`src/rtl/hex_entry_pad.sv`:
```
// Front-panel hex entry: debounced push/clear/commit buttons assemble a
// word from switch nibbles and hand it downstream over valid/ready.

module hex_entry_debounce #(
   parameter int CYCLES = 1000000
) (
   input  logic clk_i,
   input  logic rst_i,
   input  logic raw_i,
   output logic press_o
);

   localparam int CW = (CYCLES > 1) ? $clog2(CYCLES) : 1;
   localparam logic [CW-1:0] LAST = CW'(CYCLES - 1);

   logic          level_q;
   logic          level_d;
   logic          press_q;
   logic          press_d;
   logic [CW-1:0] cnt_q;
   logic [CW-1:0] cnt_d;

   // Any sample agreeing with the accepted level restarts the run.
   always_comb begin
      level_d = level_q;
      press_d = 1'b0;
      cnt_d   = '0;
      if (raw_i != level_q) begin
         if (cnt_q == LAST) begin
            level_d = raw_i;
            press_d = raw_i;
         end else begin
            cnt_d = cnt_q + 1'b1;
         end
      end
   end

   always_ff @(posedge clk_i) begin
      if (rst_i) begin
         level_q <= 1'b0;
         press_q <= 1'b0;
         cnt_q   <= '0;
      end else begin
         level_q <= level_d;
         press_q <= press_d;
         cnt_q   <= cnt_d;
      end
   end

   assign press_o = press_q;

endmodule

module hex_entry_pad #(
   parameter int DEBOUNCE_CYCLES = 1000000,
   parameter int DIGITS          = 8
) (
   input  logic                clk,
   input  logic                Reset,
   input  logic [3:0]          SW,
   input  logic                BtnPush,
   input  logic                BtnClear,
   input  logic                BtnCommit,
   input  logic                out_ready,
   output logic                out_valid,
   output logic [4*DIGITS-1:0] out_data,
   output logic [4*DIGITS-1:0] entry_val,
   output logic [3:0]          digit_count,
   output logic                entry_err
);

   localparam int W = 4 * DIGITS;
   localparam logic [3:0] MAXD = 4'(DIGITS);

   typedef enum logic {
      ENTRY,
      HOLD
   } state_t;

   logic [6:0]   meta_q;
   logic [6:0]   sync_q;
   logic [2:0]   press;
   logic         push_p;
   logic         clr_p;
   logic         cmt_p;
   logic [3:0]   sw_s;

   state_t       state_q;
   state_t       state_d;
   logic [W-1:0] entry_q;
   logic [W-1:0] entry_d;
   logic [W-1:0] data_q;
   logic [W-1:0] data_d;
   logic [3:0]   count_q;
   logic [3:0]   count_d;
   logic         err_q;
   logic         err_d;

   // Two-stage synchronizer: {commit, clear, push, SW}
   always_ff @(posedge clk) begin
      if (Reset) begin
         meta_q <= '0;
         sync_q <= '0;
      end else begin
         meta_q <= {BtnCommit, BtnClear, BtnPush, SW};
         sync_q <= meta_q;
      end
   end

   assign sw_s = sync_q[3:0];

   for (genvar i = 0; i < 3; i++) begin : g_db
      hex_entry_debounce #(
         .CYCLES (DEBOUNCE_CYCLES)
      ) u_db (
         .clk_i   (clk),
         .rst_i   (Reset),
         .raw_i   (sync_q[4+i]),
         .press_o (press[i])
      );
   end

   assign push_p = press[0];
   assign clr_p  = press[1];
   assign cmt_p  = press[2];

   // Clear beats commit beats push; HOLD ignores all buttons.
   always_comb begin
      state_d = state_q;
      entry_d = entry_q;
      data_d  = data_q;
      count_d = count_q;
      err_d   = 1'b0;
      unique case (state_q)
         ENTRY: begin
            if (clr_p) begin
               entry_d = '0;
               count_d = '0;
            end else if (cmt_p) begin
               if (count_q != 4'd0) begin
                  data_d  = entry_q;
                  state_d = HOLD;
               end else begin
                  err_d = 1'b1;
               end
            end else if (push_p) begin
               if (count_q < MAXD) begin
                  entry_d = {entry_q[W-5:0], sw_s};
                  count_d = count_q + 4'd1;
               end else begin
                  err_d = 1'b1;
               end
            end
         end
         HOLD: begin
            if (out_ready) begin
               state_d = ENTRY;
               entry_d = '0;
               count_d = '0;
            end
         end
         default: state_d = ENTRY;
      endcase
   end

   always_ff @(posedge clk) begin
      if (Reset) begin
         state_q <= ENTRY;
         entry_q <= '0;
         data_q  <= '0;
         count_q <= '0;
         err_q   <= 1'b0;
      end else begin
         state_q <= state_d;
         entry_q <= entry_d;
         data_q  <= data_d;
         count_q <= count_d;
         err_q   <= err_d;
      end
   end

   assign out_valid   = (state_q == HOLD);
   assign out_data    = data_q;
   assign entry_val   = entry_q;
   assign digit_count = count_q;
   assign entry_err   = err_q;

endmodule

```
`config.mk`:
```
export PLATFORM = ihp-sg13g2
export DESIGN_NAME = hex_entry_pad
export DESIGN_NICKNAME = d
export VERILOG_FILES = /design/src/rtl/hex_entry_pad.sv
export SDC_FILE = /design/constraint.sdc
export NUM_CORES = 1
export LEC_CHECK = 0
export BUFFER_PORTS_ARGS = -buffer_cell sg13g2_buf_2
export CORE_MARGIN = 20
export CORE_UTILIZATION = 57
export CTS_BUF_LIST = sg13g2_buf_8
export DETAILED_ROUTE_END_ITERATION = 6
export PLACE_DENSITY = 0.91
export RECOVER_POWER = 25
export SYNTH_ARGS = -nofsm -noshare
export SYNTH_HDL_FRONTEND = slang
export SYNTH_SLANG_ARGS = --single-unit
```
`constraint.sdc`:
```
create_clock -name clk -period 1.4 [get_ports clk]
set_input_delay 0.28 -clock clk [delete_from_list [all_inputs] [get_ports clk]]
set_output_delay 0.28 -clock clk [all_outputs]
set_load 0.01 [all_outputs]
```
## Word level (Yosys, flattened, before mapping)

Index checks and enable logic that the tools add are counted.

- Shift-type cells: 0
- Magnitude comparators: 1
- Reductions and logical operators: 13
- Equal/unequal tests: 10
- Add/sub/neg operators: 4
- Multipliers: 0
- Bitwise logic cells: 8
- Muxes and demuxes: 21
- Divide/modulo/power cells: 0

Operator list:

| cell | count |
|---|---|
| 32-bit two-way mux | 5 |
| 32-bit case mux with 2 select lines | 1 |
| 20-bit by 1-bit adder with 20-bit output (second input constant) | 3 |
| 20-bit == test (second input constant) | 3 |
| 3-bit OR reduction | 7 |
| 4-bit two-way mux | 5 |
| 1-bit two-way mux | 8 |
| 1-bit NOT | 8 |
| 4-bit case mux with 2 select lines | 1 |
| 4-bit AND reduction | 2 |
| 2-bit AND reduction | 3 |
| 4-bit by 1-bit adder with 4-bit output (second input constant) | 1 |
| 4-bit less-than comparator (second input constant) | 1 |
| 4-bit nonzero test | 1 |
| 1-bit inequality test | 3 |
| 3-bit by 1-bit inequality test with 1-bit output (second input constant) | 1 |
| 3-bit by 2-bit inequality test with 1-bit output (second input constant) | 1 |
| 3-bit inequality test (second input constant) | 1 |
| 2-bit inequality test (second input constant) | 1 |
| 1-bit case mux with 2 select lines | 1 |

- ROM bits: 0
- Latch bits: 0
- Input port bits: 10
- Output and inout bits: 70
- Memories: 0
- Bits in writable memories: 0
- Register bits: 150

## Depth between registers and ports, before layout

Gate-level depths: netlist of run 1.

- Depth in word-level cells: 6
- Mapped depth: 9
- Gate-level depth less buffers: 5

## Hierarchy

A second synthesis of run 1 with hierarchy kept.

- Cells, all modules: 669
- Area total of the unflattened synthesis: 13000.2 µm²

Modules (own cells, without submodules):

| module | area each (µm²) | seq. area each (µm²) | cells an instance | instances |
|---|---|---|---|---|
| hex_entry_pad | 7137.8 | 4115.1 | 354 | 1 |
| hex_entry_debounce | 1954.1 | 1077.8 | 105 | 3 |

## Worst setup path after synthesis of run 1

No wires, ideal clock.

- Path kind: reg2reg
- From: register g_db[0].u_db.cnt_q[0]
- To: register g_db[0].u_db.cnt_q[18]
- Stages on the path, launching flop included: 7
- Data arrival time: 1.080 ns
- Setup slack: 0.199 ns
- Clock period less this slack: 1.201 ns
- Path buffers: 1
- Setup time: 0.120 ns
- Cells stage by stage: dfrbpq_1 > buf_8 > nand4_1 > nor4_2 > nand4_1 > xor2_1 > nor2_2

- Word-level cells in the longest chain between the ends: 2
- Elaborated cells on any way between the ends: 3
- Those cells by class: 1 x add/sub; 1 x eq/ne; 1 x reduce/logical

RTL lines:

| what | line | text |
|---|---|---|
| start, declared | 20 | `logic [CW-1:0] cnt_q;` |
| start signal, assigned | 46 | `cnt_q <= cnt_d;` |
| branches (longest 2 deep; another with 20-bit by 1-bit adder with 20-bit output) | - |  |

Parallel ways; which one is timed is not known.
A chain may end at the register's enable or synchronous reset.

## Worst setup path in the final report of run 1

- From: register g_db[1].u_db.cnt_q[0]
- To: register g_db[1].u_db.cnt_q[14]

- Word-level cells in the longest chain between the ends: 2
- Elaborated cells on any way between the ends: 3
- Those cells by class: 1 x add/sub; 1 x eq/ne; 1 x reduce/logical

RTL lines:

| what | line |
|---|---|
| start, declared | 20 |
| start signal, assigned | 46 |
| branches (longest 2 deep; another with 20-bit by 1-bit adder with 20-bit output) | - |

Parallel ways; which one is timed is not known.

==> impl_metrics.env, run 1 <==
export IMPL_status="finished with violations"
export IMPL_violations="fanout limit"
export IMPL_drv_fanout=1
export IMPL_drive_gt1_share_pct=10.78
export IMPL_ctsHoldBuffers=0
export IMPL_drtIter0Drc=229
export IMPL_synth_xor_area_share_pct=7.025
export IMPL_min_path_type="input pin to flop"
export IMPL_muxShareOfSynthArea_pct=0
export IMPL_vias=5236
export IMPL_synth_top_cell_area_share_pct=60.28
export IMPL_hpwlAfterDp_mm=15.07
export IMPL_hold_viol=0
export IMPL_wl_metal4_microns=745
export IMPL_synth_area_per_cell_sq_um=18.01
export IMPL_dr_pass1_iters=4
export IMPL_mostFrequentLayoutCells="dfrbpq_1, tiehi, nand2_1"
export IMPL_clock_sinks=150
export IMPL_worst_pin_slew_ns=0.3114
export IMPL_nWellTaps=0
export IMPL_drc_errors=0
export IMPL_die_w_microns=186.2
export IMPL_synthSimpleGateAreaFrac_pct=22.88
export IMPL_route_metal3_wl_mm=8.667
export IMPL_synthTopCellsByArea="dfrbpq_1, nand2_1, a21oi_1"
export IMPL_grt_max_degree=17
export IMPL_place_congestion=0.4830
export IMPL_clock_skew_ns=0.009030
export IMPL_cap_viol_max_count=0
export IMPL_grt_usage_pct=8.313
export IMPL_finalSetupViolCount=0
export IMPL_ys_seq_area_share_pct=60.28
export IMPL_clkTransAtPathRegs_ns=0.03
export IMPL_antennaDiodeCount=0
export IMPL_fin_crit_ns=1.272
export IMPL_grt_pass1_wl_mm=33.48
export IMPL_ir_drop_uv=5503
export IMPL_yosysWarnings=1
export IMPL_timing_fmax_ghz=0.7862
export IMPL_htreeDepth=5
export IMPL_io_buffers=79
export IMPL_start_util_pct=59.74
export IMPL_slew_violations=0
export IMPL_syn_inst=677
export IMPL_slew_limit_headroom_pct=87.58
export IMPL_synth_cell_types=26
export IMPL_drt_metal2_wl_mm=11.46
export IMPL_grt_pass1_vias=5316
export IMPL_power_density_nw_per_um2=645.8
export IMPL_wire_per_inst_microns=21.26
export IMPL_tns_ns=0
export IMPL_core_sq_um=20410
export IMPL_grt_overflow_total=0
export IMPL_nNetsFinal=985
export IMPL_leakage_nw=405.9
export IMPL_cts_made_buffers=49
export IMPL_clk_latency_ns=0.30
export IMPL_worst_setup_path_end_kind="flop"
export IMPL_setup_slack_ns=0.1281
export IMPL_die_y_microns=186.2
export IMPL_cts_tree="done"
export IMPL_synth_comb_area_leader="simple AND/OR/NAND/NOR gates"
export IMPL_arrival_ns=1.44
export IMPL_synth_compound_area_share_pct=5.760
export IMPL_cp_required_ns=1.57
export IMPL_crit_type="flop to flop"
export IMPL_ys_flop_type="dfrbpq_1"
export IMPL_place_ws_ns=0.1227
export IMPL_clk_path_buf_depth=3
export IMPL_routed_wl_mm=20.90
export IMPL_fillers=897
export IMPL_ys_ff_latch=150
export IMPL_num_io_pins=80
export IMPL_crit_path_start_kind="flop"
export IMPL_syn_to_final_growth_pct=24.93
export IMPL_vias_per_cell=5.327
export IMPL_path_max_fanout=6
export IMPL_rows=37
export IMPL_ant_nets=0
export IMPL_rsz0062_at_grt="false"
export IMPL_antenna_found_initial=0
export IMPL_top_layer_used="Metal5"
export IMPL_fin_crit_sh_pct=90.85
export IMPL_synthesis_area_sq_um=12190
export IMPL_clockRootBuffer="buf_8"
export IMPL_die_area_sq_um=34690
export IMPL_yosysTopAreaCell="dfrbpq_1"
-- flip-flops by register name, summed over array words and instances (netlist names) --
name / count
digit_count: 4
entry_err: 1
entry_val: 32
g_db.u_db.cnt_q: 60
g_db.u_db.level_q: 3
g_db.u_db.press_o: 3
meta_q: 7
out_data: 32
out_valid: 1
sync_q: 7
-- logic make-up after synthesis --
| logic type | Yosys count |
|---|---|
| AO/OA/AOI/OAI | 77 |
| XOR/XNOR | 59 |
| buffers and inverters | 57 |
| flip-flops | 150 |
| other | 1 |
| AND/OR/NAND/NOR | 333 |
-- repair_timing --
action / CTS / global route
setup buffers: 0 / 1
endpoints found under the setup margin: 0 / 24
endpoints found under the hold margin: 0 / 0
resized for setup: 0 / 2
-- synthesized netlist by cell type, types with 5 or more instances --
master,instances
nand3_1,48
nand2_1,130
nor2b_1,20
a21oi_1,74
xor2_1,33
buf_2,5
dfrbpq_1,150
nor4_1,15
xnor2_1,26
nor2_1,67
inv_1,12
nand4_1,20
buf_1,33
or2_1,6
and2_1,10
-- routing by layer --
| layer | vias up | GRT usage, % |
|---|---|---|
| Metal1 | 2815 | - |
| Metal3 | 128 | 12.27 |
| Metal2 | 2291 | 22.05 |
| Metal4 | 2 | 0.05225 |
| Metal5 | - | 0 |
-- final cells by class --
class	instances	area (sq um)	area share [%]
Multi-Input combinational cell	469	4351	28.57
Inverter	12	65.32	0.4289
Tie cell	150	1089	7.148
Clock buffer	49	1156	7.589
Timing Repair Buffer	143	1167	7.660
Sequential cell	150	7348	48.25
Clock inverter	10	54.43	0.3574
-- worst paths after layout --
path                          from                endpoint  slack, ns  depth (start not counted)
max          g_db[1].u_db.cnt_q[0]  g_db[1].u_db.cnt_q[14]       0.13                          6
min                          SW[1]               meta_q[1]       0.13                          2
max reg2reg  g_db[1].u_db.cnt_q[0]  g_db[1].u_db.cnt_q[14]       0.13                          6
min reg2reg              meta_q[5]               sync_q[5]       0.26                          1
-- critical path: stages (launching register included) --
cell	delay, ns
dfrbpq_1	0.23
nand4_1	0.18
nor4_2	0.29
buf_1	0.15
nand3_1	0.10
xnor2_1	0.11
nor2_1	0.07
-- per-stage QoR --
step           total power, mW  hold WS [ns]  utilization (%)  std cells  cell area, sq um
6_report                 9.835        0.1287            74.63        983             15230
3_5_place_dp             5.987        0.2495            68.92        923             14070
3_3_place_gp             5.985        0.2470            68.92        923             14070
2_1_floorplan            5.966        0.2464                -        826             13270
4_1_cts                  9.867        0.1104            74.85        982             15280
5_1_grt                  10.10       0.09946            74.63        983             15230
-- power breakdown --
group          total [mW]  switching [mW]  internal [mW]
sequential           5.83         0.00619           5.83
combinational       0.118          0.0894         0.0282
clock                3.88            1.31           2.58
total                9.84            1.40           8.43
Note: power is estimated with default switching activity, not from simulation.
==> inputs of run 2 (changes only) <==
--- a/config.mk
+++ b/config.mk
@@ -6,11 +6,13 @@
 export NUM_CORES = 1
 export LEC_CHECK = 0
 export BUFFER_PORTS_ARGS = -buffer_cell sg13g2_buf_2
+export CELL_PAD_IN_SITES_DETAIL_PLACEMENT = 1
+export CELL_PAD_IN_SITES_GLOBAL_PLACEMENT = 2
 export CORE_MARGIN = 20
-export CORE_UTILIZATION = 57
+export CORE_UTILIZATION = 41
 export CTS_BUF_LIST = sg13g2_buf_8
 export DETAILED_ROUTE_END_ITERATION = 6
-export PLACE_DENSITY = 0.91
+export PLACE_DENSITY = 0.94
 export RECOVER_POWER = 25
 export SYNTH_ARGS = -nofsm -noshare
 export SYNTH_HDL_FRONTEND = slang
==> run 2 against run 1 <==
Against the previous run:
- the run still ends with fanout limit unresolved
- cell count grew 0.20%
- non-clock buffer count grew 2
- clock power grew 1%
- worst setup slack lost 0.0066 ns
- register-to-register slack is essentially flat
- first-iteration DRC count shrank 22%
- utilization shrank 21 points
- sequential share of layout area shrank 0.12 points
- combinational power is essentially flat
- clock-buffer cell count is the same
- critical path type unchanged
==> impl_metrics.env, run 2 (same netlist as run 1, synthesis figures left out) <==
export IMPL_setup_slack_ns=0.1214
export IMPL_largest_register_ffs=60
export IMPL_antenna_found_initial=0
export IMPL_dr_pass1_iters=5
export IMPL_fillers=1921
export IMPL_place_ws_ns=0.09240
export IMPL_cts_tree="done"
export IMPL_route_metal3_wl_mm=9.212
export IMPL_wl_metal4_microns=232
export IMPL_r2r_start="g_db[2].u_db.cnt_q[0]"
export IMPL_clock_skew_ns=0.01447
export IMPL_clk_latency_ns=0.31
export IMPL_grt_overflow_total=0
export IMPL_grt_pass1_vias=5630
export IMPL_grt_max_degree=17
export IMPL_start_util_pct=42.65
export IMPL_r2r_end="g_db[2].u_db.cnt_q[17]"
export IMPL_leakage_nw=807.3
export IMPL_crit_start="g_db[2].u_db.cnt_q[0]"
export IMPL_clkTransAtPathRegs_ns=0.03
export IMPL_tns_ns=0
export IMPL_status="finished with violations"
export IMPL_fin_crit_ns=1.279
export IMPL_clk_path_buf_depth=3
export IMPL_drv_fanout=1
export IMPL_fin_crit_sh_pct=91.33
export IMPL_seq_area_sq_um=7348
export IMPL_arrival_ns=1.46
export IMPL_multi_input_area_sq_um=4347
export IMPL_timing_fmax_ghz=0.7821
export IMPL_grt_usage_pct=6.700
export IMPL_vias=5041
export IMPL_clock_sinks=150
export IMPL_cts_made_buffers=49
export IMPL_ir_drop_uv=6625
export IMPL_slew_limit_headroom_pct=88.99
export IMPL_io_buffers=79
export IMPL_core_sq_um=28580
export IMPL_num_io_pins=80
export IMPL_rows=44
export IMPL_vias_per_cell=5.118
export IMPL_finalSetupViolCount=0
export IMPL_drive_gt1_share_pct=11.57
export IMPL_path_max_fanout=7
export IMPL_reg2reg_slack_ns=0.12
export IMPL_die_area_sq_um=45130
export IMPL_crit_type="flop to flop"
export IMPL_die_y_microns=212.4
export IMPL_violations="fanout limit"
export IMPL_slew_violations=0
export IMPL_min_path_type="input pin to flop"
export IMPL_syn_to_final_growth_pct=25.24
export IMPL_rsz0062_at_grt="false"
export IMPL_nNetsFinal=987
export IMPL_die_w_microns=212.4
export IMPL_antennaDiodeCount=0
export IMPL_hpwlAfterDp_mm=16.50
export IMPL_cp_required_ns=1.58
export IMPL_crit_path_start_kind="flop"
export IMPL_drc_errors=0
export IMPL_place_congestion=0.4969
export IMPL_routed_wl_mm=21.91
export IMPL_ant_nets=0
export IMPL_ctsHoldBuffers=0
export IMPL_power_density_nw_per_um2=646.6
export IMPL_grt_pass1_wl_mm=35.77
export IMPL_drtIter0Drc=179
export IMPL_drt_metal2_wl_mm=12.47
export IMPL_worst_pin_slew_ns=0.2761
export IMPL_largest_register="g_db.u_db.cnt_q"
export IMPL_cap_viol_max_count=0
export IMPL_clockRootBuffer="buf_8"
export IMPL_ff2ff_path_depth=7
export IMPL_htreeDepth=5
export IMPL_worst_setup_path_end_kind="flop"
export IMPL_endpoint="g_db[2].u_db.cnt_q[17]"
export IMPL_wire_per_inst_microns=22.24
export IMPL_nWellTaps=0
export IMPL_hold_viol=0
export IMPL_mostFrequentLayoutCells="dfrbpq_1, tiehi, nand2_1"
## run 2: repair_timing
action                                  CTS  global route
gates resized for setup                   0             1
setup buffers                             0             2
endpoints found under the setup margin    0            42
## run 2: critical path, cell delays in order, from the launching register on
cell	delay, ns
dfrbpq_1	0.23
nand4_1	0.16
buf_1	0.14
nor4_2	0.14
buf_2	0.15
nand4_1	0.14
xor2_1	0.13
nor2_1	0.06
## run 2: where the power goes
part	internal [mW]	switching [mW]	total [mW]
Clock	2.58	1.34	3.92
Sequential	5.83	0.00517	5.83
Combinational	0.0279	0.0893	0.117
## run 2: area by class of cell
type / instances / area share, %
tie: 150 / 7.130
sequential: 150 / 48.13
timing repair buffer: 145 / 7.914
clock buffer: 49 / 7.570
clock inverter: 10 / 0.3565
inverter: 12 / 0.4278
multi-input combinational: 469 / 28.47
## run 2: through the flow
stage               area (sq um)  cells  power (mW)  utilization (%)  hold slack [ns]
CTS                        15310    983       9.912            53.58           0.1115
global placement           14100    924       5.990            49.35           0.2485
global route               15270    985       10.14            53.42          0.07340
floorplan                  13270    826       5.966                -           0.2464
detailed placement         14100    924       5.991            49.35           0.2489
finish                     15270    985       9.872            53.42           0.1259
## run 2: worst min path at each step
stage | slack, ns | start | end | cells after the start
after floorplan | 0.25 | meta_q[0] | sync_q[0] | 1
after global placement | 0.25 | meta_q[4] | sync_q[4] | 1
after detailed placement | 0.25 | meta_q[2] | sync_q[2] | 1
after CTS | 0.11 | BtnCommit | meta_q[6] | 2
after global routing | 0.07 | BtnCommit | meta_q[6] | 2
final | 0.13 | BtnCommit | meta_q[6] | 2
## run 2: per-layer routing
layer | part of all wire (%) | GRT usage [%] | vias to the layer above
Metal4 | 1.1 | 0 | 0
Metal3 | 42 | 10.39 | 33
Metal2 | 57 | 17.17 | 2195
Metal1 | - | - | 2813
Metal5 | 0 | 0 | -
==> inputs of run 3 (changes only) <==
--- a/config.mk
+++ b/config.mk
@@ -8,7 +8,6 @@
 export BUFFER_PORTS_ARGS = -buffer_cell sg13g2_buf_2
 export CELL_PAD_IN_SITES_DETAIL_PLACEMENT = 1
 export CELL_PAD_IN_SITES_GLOBAL_PLACEMENT = 2
-export CORE_MARGIN = 20
 export CORE_UTILIZATION = 41
 export CTS_BUF_LIST = sg13g2_buf_8
 export DETAILED_ROUTE_END_ITERATION = 6
==> run 3 against run 2 <==
Against the previous run:
- the run still ends with fanout limit unresolved
- die area down 4.7%
- cell count up 1.1%
- cell area up 0.50%
==> impl_metrics.env, run 3 (same netlist as run 1, synthesis figures left out) <==
export IMPL_slew_violations=0
export IMPL_hold_viol=0
export IMPL_grt_pass1_wl_mm=35.24
export IMPL_slew_limit_headroom_pct=88.76
export IMPL_clk_path_buf_depth=3
export IMPL_total_power_mw=9.878
export IMPL_hpwlAfterDp_mm=16.26
export IMPL_grt_max_degree=17
export IMPL_finalSetupViolCount=0
export IMPL_syn_to_final_growth_pct=25.87
export IMPL_arrival_ns=1.45
export IMPL_nNetsFinal=998
export IMPL_violations="fanout limit"
export IMPL_fin_crit_ns=1.278
export IMPL_antenna_found_initial=0
export IMPL_hold_slack_ns=0.1317
export IMPL_crit_path_start_kind="flop"
export IMPL_status="finished with violations"
export IMPL_route_metal3_wl_mm=9.101
export IMPL_grt_usage_pct=7.033
export IMPL_ctsHoldBuffers=0
export IMPL_drv_fanout=1
export IMPL_clk_latency_ns=0.30
export IMPL_drtIter0Drc=158
export IMPL_clockRootBuffer="buf_8"
export IMPL_leakage_nw=842.1
export IMPL_io_buffers=79
export IMPL_power_density_nw_per_um2=643.8
export IMPL_placed_cell_area_sq_um=14170
export IMPL_num_io_pins=80
export IMPL_largest_register="g_db.u_db.cnt_q"
export IMPL_die_w_microns=207.4
export IMPL_clock_skew_ns=0.005230
export IMPL_fin_area_sq_um=15340
export IMPL_worst_setup_path_end_kind="flop"
export IMPL_cts_made_buffers=49
export IMPL_die_y_microns=207.4
export IMPL_worst_pin_slew_ns=0.2819
export IMPL_wire_per_inst_microns=22.05
export IMPL_die_area_sq_um=43030
export IMPL_drt_metal2_wl_mm=12.67
export IMPL_crit_type="flop to flop"
export IMPL_min_path_type="input pin to flop"
export IMPL_drc_errors=0
export IMPL_grt_overflow_total=0
export IMPL_antennaDiodeCount=0
export IMPL_place_congestion=0.4543
export IMPL_vias_per_cell=5.181
export IMPL_routed_wl_mm=21.96
export IMPL_mostFrequentLayoutCells="dfrbpq_1, tiehi, nand2_1"
export IMPL_clock_sinks=150
export IMPL_cts_tree="done"
export IMPL_ir_drop_uv=6925
export IMPL_cap_viol_max_count=0
export IMPL_htreeDepth=5
export IMPL_dr_pass1_iters=5
export IMPL_wl_metal4_microns=197
export IMPL_drive_gt1_share_pct=11.24
export IMPL_nWellTaps=0
export IMPL_vias=5160
export IMPL_timing_fmax_ghz=0.7823
export IMPL_path_max_fanout=8
export IMPL_core_sq_um=29230
export IMPL_start_util_pct=41.71
export IMPL_fillers=1988
export IMPL_largest_register_ffs=60
export IMPL_ant_nets=0
export IMPL_grt_pass1_vias=5501
export IMPL_tns_ns=0
export IMPL_clkTransAtPathRegs_ns=0.03
export IMPL_rows=45
export IMPL_cp_required_ns=1.57
export IMPL_fin_crit_sh_pct=91.31
==> run 3: changes by cell type in the layout (fill, tap and decap cells not counted), sizes merged <==
cell and change:
buf +11
==> run 3: what timing repair did <==
item | in CTS | in global routing
setup endpoints to repair | 0 | 37
resized for setup | 0 | 3
setup buffers | 0 | 4
==> run 3: metal layers <==
layer   share of wire [%]  vias to the layer above  track usage [%]
Metal5                  0                        -                0
Metal4               0.90                        0                0
Metal1                  -                     2848                -
Metal2                 58                     2273            18.55
Metal3                 41                       39            10.42
==> run 3: worst paths after layout <==
kind	from	endpoint	slack [ns]	cells past startpoint
min reg2reg	meta_q[3]	sync_q[3]	0.26	1
min	BtnPush	meta_q[4]	0.13	2
max reg2reg	g_db[1].u_db.cnt_q[0]	g_db[1].u_db.cnt_q[19]	0.12	7
max	g_db[1].u_db.cnt_q[0]	g_db[1].u_db.cnt_q[19]	0.12	7
==> run 3: cell type report <==
| type | count | area (sq um) | share of cell area [%] |
|---|---|---|---|
| repair buffers | 156 | 1279 | 8.336 |
| clock buffers | 49 | 1156 | 7.532 |
| clock inverters | 10 | 54.43 | 0.3547 |
| multi-input cells | 469 | 4353 | 28.37 |
| flip-flops and latches | 150 | 7348 | 47.89 |
| inverters | 12 | 65.32 | 0.4257 |
| tie cells | 150 | 1089 | 7.095 |
==> run 3: power by group <==
| part | internal (mW) | switching (mW) | total [mW] |
|---|---|---|---|
| registers | 5.83 | 0.00439 | 5.83 |
| clock network | 2.58 | 1.35 | 3.93 |
| logic | 0.0292 | 0.0917 | 0.121 |
==> run 3: worst max-delay path: stages, from the launching register on <==
cell      delay [ns]
dfrbpq_1        0.22
nand4_1         0.17
buf_1           0.11
nor4_2          0.13
buf_2           0.15
nand4_1         0.15
xnor2_1         0.10
nor2b_1         0.11
==> run 3: metrics by stage <==
step / util [%] / instances / setup slack (ns)
floorplan: - / 826 / 0.1993
global placement: 48.44 / 932 / 0.1311
detailed placement: 48.46 / 933 / 0.08678
CTS: 52.60 / 992 / 0.07336
global route: 52.50 / 996 / -0.02054
finish: 52.50 / 996 / 0.1217
